$ cat src/rtl/bcd_serial_subtractor.sv
// Digit-serial packed-BCD subtractor: |A - B| plus sign flag, one digit per clock.
// A negative difference is recovered from its 10^DIGITS complement in a second pass.
module bcd_serial_subtractor #(
  parameter int unsigned DIGITS = 4
) (
  input  logic                i_clk,
  input  logic                i_reset_n,
  input  logic                i_start,
  input  logic [4*DIGITS-1:0] i_a,
  input  logic [4*DIGITS-1:0] i_b,
  output logic                o_busy,
  output logic                o_done,
  output logic [4*DIGITS-1:0] o_diff,
  output logic                o_neg,
  output logic                o_err
);

  localparam int unsigned W     = 4 * DIGITS;
  localparam int unsigned IDX_W = (DIGITS > 1) ? $clog2(DIGITS) : 1;

  localparam logic [1:0] IDLE = 2'd0;
  localparam logic [1:0] SUB  = 2'd1;
  localparam logic [1:0] NEG  = 2'd2;
  localparam logic [1:0] ERR  = 2'd3;

  logic [1:0]       state, state_nxt;
  logic [W-1:0]     a_q, a_nxt;
  logic [W-1:0]     b_q, b_nxt;
  logic [W-1:0]     res_q, res_nxt;
  logic             borrow_q, borrow_nxt;
  logic [IDX_W-1:0] idx_q, idx_nxt;
  logic             busy_nxt, done_nxt, neg_nxt, err_nxt;
  logic [W-1:0]     diff_nxt;

  logic [3:0]   minu, subt, digit;
  logic [4:0]   raw;
  logic [W-1:0] shifted;
  logic         last;
  logic         in_bad;

  // State and datapath registers
  always_ff @(posedge i_clk) begin
    if (!i_reset_n) begin
      state    <= IDLE;
      a_q      <= '0;
      b_q      <= '0;
      res_q    <= '0;
      borrow_q <= 1'b0;
      idx_q    <= '0;
      o_busy   <= 1'b0;
      o_done   <= 1'b0;
      o_diff   <= '0;
      o_neg    <= 1'b0;
      o_err    <= 1'b0;
    end else begin
      state    <= state_nxt;
      a_q      <= a_nxt;
      b_q      <= b_nxt;
      res_q    <= res_nxt;
      borrow_q <= borrow_nxt;
      idx_q    <= idx_nxt;
      o_busy   <= busy_nxt;
      o_done   <= done_nxt;
      o_diff   <= diff_nxt;
      o_neg    <= neg_nxt;
      o_err    <= err_nxt;
    end
  end

  // One BCD digit step; NEG pass subtracts the stored complement digit from zero
  always_comb begin
    minu    = (state == NEG) ? 4'd0 : a_q[3:0];
    subt    = (state == NEG) ? res_q[3:0] : b_q[3:0];
    raw     = {1'b0, minu} - {1'b0, subt} - {4'd0, borrow_q};
    digit   = raw[4] ? (raw[3:0] + 4'd10) : raw[3:0];
    shifted = (res_q >> 4) | (W'(digit) << (W - 4));
    last    = (idx_q == IDX_W'(DIGITS - 1));
  end

  always_comb begin
    in_bad = 1'b0;
    for (int i = 0; i < int'(DIGITS); i++) begin
      if (i_a[4*i +: 4] > 4'd9 || i_b[4*i +: 4] > 4'd9) in_bad = 1'b1;
    end
  end

  // Next-state and registered-output logic
  always_comb begin
    state_nxt  = state;
    a_nxt      = a_q;
    b_nxt      = b_q;
    res_nxt    = res_q;
    borrow_nxt = borrow_q;
    idx_nxt    = idx_q;
    busy_nxt   = o_busy;
    done_nxt   = 1'b0;
    diff_nxt   = o_diff;
    neg_nxt    = o_neg;
    err_nxt    = o_err;

    case (state)
      IDLE: begin
        if (i_start) begin
          a_nxt      = i_a;
          b_nxt      = i_b;
          res_nxt    = '0;
          borrow_nxt = 1'b0;
          idx_nxt    = '0;
          busy_nxt   = 1'b1;
          state_nxt  = in_bad ? ERR : SUB;
        end
      end
      SUB: begin
        a_nxt      = a_q >> 4;
        b_nxt      = b_q >> 4;
        res_nxt    = shifted;
        borrow_nxt = raw[4];
        idx_nxt    = idx_q + IDX_W'(1);
        if (last) begin
          idx_nxt    = '0;
          borrow_nxt = 1'b0;
          if (!raw[4]) begin
            state_nxt = IDLE;
            busy_nxt  = 1'b0;
            done_nxt  = 1'b1;
            diff_nxt  = shifted;
            neg_nxt   = 1'b0;
            err_nxt   = 1'b0;
          end else begin
            state_nxt = NEG;
          end
        end
      end
      NEG: begin
        res_nxt    = shifted;
        borrow_nxt = raw[4];
        idx_nxt    = idx_q + IDX_W'(1);
        if (last) begin
          state_nxt = IDLE;
          busy_nxt  = 1'b0;
          done_nxt  = 1'b1;
          diff_nxt  = shifted;
          neg_nxt   = 1'b1;
          err_nxt   = 1'b0;
        end
      end
      ERR: begin
        state_nxt = IDLE;
        busy_nxt  = 1'b0;
        done_nxt  = 1'b1;
        diff_nxt  = '0;
        neg_nxt   = 1'b0;
        err_nxt   = 1'b1;
      end
      default: begin
        state_nxt = IDLE;
        busy_nxt  = 1'b0;
      end
    endcase
  end

endmodule
$ cat config.mk
export PLATFORM = ihp-sg13g2
export DESIGN_NAME = bcd_serial_subtractor
export DESIGN_NICKNAME = d
export VERILOG_FILES = /design/src/rtl/bcd_serial_subtractor.sv
export SDC_FILE = /design/constraint.sdc
export NUM_CORES = 1
export LEC_CHECK = 0
export BUFFER_PORTS_ARGS = -buffer_cell sg13g2_buf_2
export CAP_MARGIN = 20
export CORE_ASPECT_RATIO = 0.7
export CORE_MARGIN = 30
export CORE_UTILIZATION = 62
export DETAILED_ROUTE_END_ITERATION = 7
export PLACE_DENSITY = 0.88
export RECOVER_POWER = 25
export SETUP_SLACK_MARGIN = 0.2
export SLEW_MARGIN = 0
export SYNTH_ARGS = -nofsm -noshare
export SYNTH_HDL_FRONTEND = slang
export SYNTH_SLANG_ARGS = --single-unit
$ cat constraint.sdc
create_clock -name i_clk -period 3.5 [get_ports i_clk]
set_input_delay 0.525 -clock i_clk [delete_from_list [all_inputs] [get_ports i_clk]]
set_output_delay 0.525 -clock i_clk [all_outputs]
set_load 0.02 [all_outputs]
After elaboration in Yosys (flattened, before gate mapping)
Cells that the tools add are included.
{"block": "word_totals", "in_bits": 35, "output_inout_bits": 20, "elab_cells": 89, "ff_bits": 73}
{"block": "op_classes", "reduce_logical": 16, "magnitude_cmp": 8, "n_addsub": 4, "eq_ne": 8, "n_bitwise": 1, "n_mux": 41}
{"op": "16-bit 2-to-1 mux", "n": 6}
{"op": "16-bit one-hot mux with 2 select lines", "n": 3}
{"op": "16-bit one-hot mux with 3 select lines", "n": 1}
{"op": "4-bit greater-than comparator (second input constant)", "n": 8}
{"op": "12-bit by 16-bit OR with 16-bit output", "n": 1}
{"op": "1-bit 2-to-1 mux", "n": 14}
{"op": "2-bit 2-to-1 mux", "n": 7}
{"op": "4-bit 2-to-1 mux", "n": 3}
{"op": "1-bit one-hot mux with 3 select lines", "n": 4}
{"op": "2-bit inequality test (second input constant)", "n": 4}
{"op": "2-bit one-hot mux with 4 select lines", "n": 1}
{"op": "4-bit AND reduction", "n": 2}
{"op": "2-bit == test (second input constant)", "n": 3}
{"op": "2-bit one-hot mux with 3 select lines", "n": 1}
{"op": "2-bit AND reduction", "n": 3}
{"op": "3-bit nonzero test", "n": 2}
{"op": "4-bit by 4-bit subtractor with 5-bit output", "n": 1}
{"op": "5-bit by 1-bit subtractor with 5-bit output", "n": 1}
{"op": "4-bit adder (second input constant)", "n": 1}
{"op": "1-bit logical OR", "n": 4}
{"op": "1-bit one-hot mux with 4 select lines", "n": 1}
{"op": "2-bit nonzero test", "n": 2}
{"op": "3-bit AND reduction", "n": 1}
{"op": "2-bit by 1-bit adder with 2-bit output (second input constant)", "n": 1}
{"op": "other kinds (3)", "n": 3}

Logic depth before layout (Yosys ltp)
Gate-level depths: netlist of run 1.
{"block": "logic_depth", "depth_word": 10, "ltp_mapped": 10, "depth_no_buf": 8}

Least setup slack after synthesis of run 1
Ideal clock, no wire load.
{"block": "synth_path", "kind": "input -> register", "from": "input i_start", "to": "register borrow_q", "path_buffers": 2, "setup_time_ps": 122, "slack_ps": 2213, "required_ps": 3378, "cell_stages": 6, "t_arrival_ps": 1165, "cell_sequence": "or2_1 -> o21ai_1 -> buf_1 -> buf_1 -> a22oi_1 -> nor2_1"}
{"block": "synth_via", "elab_chain_cells": 2}
{"item": "start: declaration", "line": "8", "text": "input logic i_start,"}
{"item": "2-bit inequality test (no source line)"}
{"item": "2-bit AND reduction (no source line)"}
{"item": "end signal: assignment", "line": "60", "text": "borrow_q <= borrow_nxt;"}
{"item": "end: declaration", "line": "30", "text": "logic borrow_q, borrow_nxt;"}
No other way between the ends.
A chain may end at the register's enable or synchronous reset.

Worst setup path after layout of run 1
{"block": "layout_path", "from": "register state[0]", "to": "register o_diff[15]"}
{"block": "layout_via", "elab_chain_cells": 10, "word_cells_on_any_way": 19, "classes_between": "3 x add/sub; 6 x eq/ne; 7 x mux; 1 x bitwise; 2 x reduce/logical"}
{"item": "start: declaration", "line": "26", "text": "logic [1:0] state, state_nxt;"}
{"item": "start signal: assignment", "line": "56", "text": "state <= state_nxt;"}
{"item": "2-bit == test", "line": "72, 73, 101"}
{"item": "4-bit 2-to-1 mux (on tied branches)", "line": "72, 73"}
{"item": "4-bit by 4-bit subtractor with 5-bit output", "line": "74", "text": "raw = {1'b0, minu} - {1'b0, subt} - {4'd0, borrow_q};"}
{"item": "5-bit by 1-bit subtractor with 5-bit output", "line": "74"}
{"item": "4-bit adder", "line": "75", "text": "digit = raw[4] ? (raw[3:0] + 4'd10) : raw[3:0];"}
{"item": "4-bit 2-to-1 mux", "line": "75"}
{"item": "12-bit by 16-bit OR with 16-bit output", "line": "76", "text": "shifted = (res_q >> 4) | (W'(digit) << (W - 4));"}
{"item": "16-bit 2-to-1 mux", "line": "122", "text": "if (!raw[4]) begin"}
{"item": "16-bit 2-to-1 mux", "line": "119", "text": "if (last) begin"}
{"item": "16-bit one-hot mux with 3 select lines", "line": "101", "text": "case (state)"}
{"item": "end signal: assignment", "line": "64", "text": "o_diff <= diff_nxt;"}
{"item": "end: declaration", "line": "13", "text": "output logic [4*DIGITS-1:0] o_diff,"}
Parallel ways exist; a longest one is shown, timed or not. The select of a mux whose other input is x is not followed.

==> flow_summary.toml, run 1 <==
[outcome]
status = "finished with violations"
violations = "max-fanout violations"

[synthesis]
syn_area_um2 = 6980
synth.area.top_cells = "dfrbpq_1, a21oi_1, nand2_1"
yosysWarnings = 1
syn_inst = 460
synth_top_area_share_pct = 51.3
ys_seq_elements = 73
yosysSeqAreaShare_pct = 51.3
ys_types = 30
synth_area_per_cell_um2 = 15.2
yosysTopAreaCell = "dfrbpq_1"

[place]
gp_congestion = 0.514
dp.cells = 592
pre_cts_slack_ps = 1580
placed_cell_area_um2 = 8000
hpwl_mm = 11.3
placement.io_buffers = 54

[floorplan]
die-height_um = 149
coreArea_um2 = 11000
io_pins = 55
die_area_um2 = 27800
fp.dieW_um = 187
tapCellCount = 0
initial_core_util_pct = 63.6
rows = 23

[global_route]
grt_max_degree = 17
overflow = 0
grt_pass1_vias = 3457
grt_pass1_wl_mm = 22.1
antenna_found_initial = 0
grt_util_all_layers_pct = 6.95

[power]
leakagePower_nw = 201
combPwrFrac_pct = 11.6
p_sw_share_pct = 19.7
power_frac_clock_pct = 28.6
switching_power_uw = 398
pwr-share-seq_pct = 59.8
p_per_area_nw_per_um2 = 240
ir_worst_vdd_uv = 3120
intPower_mw = 1.62

[hold_path]
hold_path_depth = 2
hp-start = "o_diff[5]"
hp-class = "reg -> reg"
holdPathEnd = "o_diff[5]"

[sta]
fin_ws_ps = 1580
drv_fanout = 1
max_freq_mhz = 521
slew_violations = 0
max_slew_margin_pct = 84.8
rsz0062_at_grt = "false"
fin_skew_ps = 6.07
finalCritPeriodShare_pct = 54.9
worstMarginPinSlew_ps = 381
finalCriticalPeriod_ps = 1920
setup_viol = 0
setup-tns-final_ps = 0
final-hold-violation-count = 0

[setup_path]
critPathMaxFanout = 8
crit_arrival_ps = 2140
cp.required_ps = 3720
r2r_end = "o_diff[15]"
ff2ff_path_depth = 10
ff2ff_setup_slack_ps = 1580
worstSetupPathType = "reg -> reg"
reg2reg_from = "state[0]"
start_kind = "flip-flop"
crit_path_end_kind = "flip-flop"

[route]
wirelength_mm = 14.1
avgRoutedWirePerCell_um = 22.9
vias = 3519
drt_iter0_drc = 207
drtAntennaViolNets = 0
drcViolationCount = 0
viasPerCell = 5.71
drt_pass1_iterations = 4

[clock_network]
clock_path_buffers = 2
clk_pin_slew_ps = 30
cts_tree = "done"
postCtsSetupBuffers = 0
ctsHtreeMaxLevel = 4
cts_root_buf = "buf_4"
numCtsBuffers = 17
cts.sinks = 73
cts_resized = 0
cts_hold_buf = 0
clock_latency_ps = 330

[layout]
fin_area_um2 = 8390
nets = 646
instances_no_fill = 616
insertedDiodeCount = 0
drive_gt1_share_pct = 8.77
layout_common_cells = "a21oi_1, dfrbpq_1, tiehi"
area_growth_pct = 20.3
final_common_cell = "a21oi_1"

[run]
cap_violations = 0
layer usage:
metal   GRT usage (%)  wire length, µm  vias up
Metal1              -                -     1862
Metal2           18.0             7560     1542
Metal3           10.5             6000      113
Metal4         0.0484              542        2
Metal5              0               10        -
flip-flops by register name (all words and copies together), names as in the netlist:
signal	count
a_q	16
b_q	16
borrow_q	1
idx_q	2
o_busy	1
o_diff	16
o_done	1
o_err	1
o_neg	1
res_q	16
state	2
metrics by stage:
step,power (mW),hold slack (ps),utilization (%)
floorplan,1.38,281,-
global placement,1.43,288,72.9
detailed placement,1.44,290,72.9
CTS,2.02,307,76.8
global route,2.08,311,76.5
finish,2.02,303,76.5
final cells by class:
class	instances	area, µm²
clock inverter	7	38.1
inverter	5	27.2
sequential	73	3580
clock buffer	17	392
timing repair buffer	92	728
multi-input combinational	349	3100
fill	508	2580
tie	73	530
worst max-delay path: stages, from the launching register on:
cell	delay, ps
dfrbpq_1	200
nand2b_2	130
buf_1	160
nor2_1	100
a21o_1	180
and2_1	100
a221oi_1	330
buf_1	210
buf_1	170
nor2b_1	140
a21oi_1	70
worst max path at each step:
stage,startpoint,endpoint,slack [ps],cells after the start
finish,state[0],o_diff[15],1580,10
floorplan,i_start,borrow_q,2210,6
CTS,state[0],o_diff[15],1570,10
global placement,state[0],o_diff[15],1720,10
global route,state[0],o_diff[15],1420,10
detailed placement,state[0],o_diff[15],1580,10
cell usage after synthesis, drive strengths merged:
cell    number
xnor2        6
nand2       72
xor2         4
a21oi       80
inv          5
or2          1
dfrbpq      73
nor2b       10
o21ai       25
and3         3
or4          1
a21o         3
buf         32
nand4        4
nor3         5
nor2        63
nand2b      27
and2         6
a221oi       3
tiehi        1
or3          2
nand3        9
a22oi       25
power groups by stage:
| stage | registers (mW) | logic (mW) | clock network (mW) |
|---|---|---|---|
| finish | 1.20 | 0.235 | 0.576 |
| CTS | 1.20 | 0.230 | 0.588 |
| global placement | 1.21 | 0.217 | 0 |
| global route | 1.21 | 0.259 | 0.614 |
| detailed placement | 1.22 | 0.228 | 0 |
| floorplan | 1.21 | 0.166 | 0 |
cell families (layout without fill, tap and decap cells):
group                  Yosys count  in the layout  share of synthesized area, %
AND/OR/NAND/NOR                203            203                          23.6
AO/OA/AOI/OAI                  136            136                          18.8
flip-flops                      73             73                          51.3
buffers and inverters           37            121                          4.21
XOR/XNOR                        10             10                          2.08
other                            1             73                         0.104
(Power assumes the default switching activity.)
==> inputs of run 2 (changes only) <==
--- a/config.mk
+++ b/config.mk
@@ -9,9 +9,9 @@
 export CAP_MARGIN = 20
 export CORE_ASPECT_RATIO = 0.7
 export CORE_MARGIN = 30
-export CORE_UTILIZATION = 62
+export CORE_UTILIZATION = 52
 export DETAILED_ROUTE_END_ITERATION = 7
-export PLACE_DENSITY = 0.88
+export PLACE_DENSITY = 0.79
 export RECOVER_POWER = 25
 export SETUP_SLACK_MARGIN = 0.2
 export SLEW_MARGIN = 0
==> constraint.sdc (replaced) <==
create_clock -name i_clk -period 1.6 [get_ports i_clk]
set_input_delay 0.24 -clock i_clk [delete_from_list [all_inputs] [get_ports i_clk]]
set_output_delay 0.24 -clock i_clk [all_outputs]
set_load 0.02 [all_outputs]
==> run 2 against run 1 <==
Effect of this change:
- non-clock buffer count increased by 58
- largest power group unchanged
- clock-buffer cell count unchanged
- the run still ends with max-fanout violations unresolved
- core utilization decreased by 6.9 points
- power is 120% higher
- first-iteration DRC count down 2.4%
- hold slack lost 200 ps
- via count up 3.4%
- critical path type unchanged
- highest routed layer unchanged
==> flow_summary.toml, run 2 (synthesis results as in run 1) <==
[power]
power_frac_clock_pct = 27.9
p_sw_share_pct = 20.1
combPwrFrac_pct = 13.7
pwr-share-seq_pct = 58.4
fin_total_pwr_mw = 4.52
leakagePower_nw = 294
switching_power_uw = 907
ir_worst_vdd_uv = 7160
p_per_area_nw_per_um2 = 499
intPower_mw = 3.61

[route]
vias = 3638
drt-metal2-wl_mm = 7.92
viasPerCell = 5.40
avgRoutedWirePerCell_um = 22.3
wl_metal3_mm = 6.65
drcViolationCount = 0
drt_iter0_drc = 202
highest-signal-layer = "Metal5"
wl_metal4_um = 442
wirelength_mm = 15.0
drtAntennaViolNets = 0
drt_pass1_iterations = 4

[global_route]
antenna_found_initial = 0
grt_util_all_layers_pct = 6.37
overflow = 0
grt_max_degree = 17
grt_pass1_wl_mm = 23.0
grt_pass1_vias = 3765

[clock_network]
cts_hold_buf = 0
cts.sinks = 73
ctsHtreeMaxLevel = 4
numCtsBuffers = 17
clock_latency_ps = 330
clock_path_buffers = 2
cts_tree = "done"
clk_pin_slew_ps = 30
cts_root_buf = "buf_4"

[setup_path]
crit_arrival_ps = 1680
worstSetupPathType = "reg -> reg"
critPathMaxFanout = 7
slowest_delay_ps = 210
critical_path_buf_inv_count = 2
cp.required_ps = 1810
crit_path_end_kind = "flip-flop"
path_delay_family = "simple AND/OR/NAND/NOR gates"
critPathSlowestCell = "dfrbpq_1"
cp_common_cell = "a21oi_2"
path_cells = "nor2b_2 -> buf_1 -> nor3_1 -> o21ai_1 -> nand3_1 -> buf_2 -> xnor2_1 -> nor3_2 -> a21oi_2 -> a21oi_2"
start_kind = "flip-flop"

[layout]
final_core_util_pct = 69.6
nets = 704
insertedDiodeCount = 0
layout_common_cells = "buf_1, tiehi, a21oi_1"
final_common_cell = "buf_1"
fin_area_um2 = 9060
area_growth_pct = 29.8
instances_no_fill = 674
drive_gt1_share_pct = 15.7

[outcome]
violations = "max-fanout violations"
status = "finished with violations"

[sta]
max_slew_margin_pct = 81.8
holdWs_ps = 104
fin_skew_ps = 11.2
finalCriticalPeriod_ps = 1470
drv_fanout = 1
max_freq_mhz = 681
fin_ws_ps = 131
setup-tns-final_ps = 0
worstMarginPinSlew_ps = 456
slew_violations = 0
rsz0062_at_grt = "true"
finalCritPeriodShare_pct = 91.8
setup_viol = 0
final-hold-violation-count = 0

[floorplan]
die-height_um = 157
initial_core_util_pct = 53.6
io_pins = 55
tapCellCount = 0
coreArea_um2 = 13000
fp.dieW_um = 198
die_area_um2 = 31100
rows = 25

[place]
placement.io_buffers = 54
gp_congestion = 0.509
dp.cells = 610
hpwl_mm = 11.2
pre_cts_slack_ps = 77.9
placed_cell_area_um2 = 8180

[hold_path]
hp-class = "in -> reg"

[run]
cap_violations = 0
## run 2: changes by cell type in the layout (fill, tap and decap cells not counted), sizes merged
cell | before | now
buf | 109 | 167
## run 2: per-layer routing
metal / track usage (%) / up-vias
Metal5: 0 / -
Metal1: - / 1972
Metal4: 0.0145 / 4
Metal2: 15.6 / 1572
Metal3: 10.5 / 90
## run 2: final timing paths
check | start | to | slack [ps] | cells after the start
min reg2reg | o_diff[5] | o_diff[5] | 300 | 2
max | state[1] | res_q[15] | 130 | 10
min | i_reset_n | idx_q[1] | 100 | 3
max reg2reg | state[1] | res_q[15] | 130 | 10
## run 2: power by group through the flow
stage	clock network [mW]	registers [mW]	logic, mW
after floorplan	0	2.64	0.364
after global placement	0	2.65	0.516
after detailed placement	0	2.66	0.526
after CTS	1.29	2.63	0.558
after global routing	1.36	2.64	0.682
final	1.26	2.64	0.619
## run 2: worst reg2reg max path, delay by kind of cell, from the launching register on
kind                      cells  stage delay (ps)
and+or+nand+nor               4              560
xor gates and xnor gates      1              110
DFF                           1              210
AOI/OAI and AO/OA             3              230
buffers and inverters         2              230
## run 2: repair_timing
item,in CTS,in global routing
setup buffers,17,23
pin swaps,8,31
resized for setup,16,31
gates cloned,0,0
endpoints found under the setup margin,20,26
## run 2: final cells by class
class,count,area [µm²]
repair buffers,150,1290
fillers,650,3960
flip-flops and latches,73,3590
clock inverters,7,38.1
tie cells,73,530
multi-input cells,349,3190
clock buffers,17,392
inverters,5,27.2
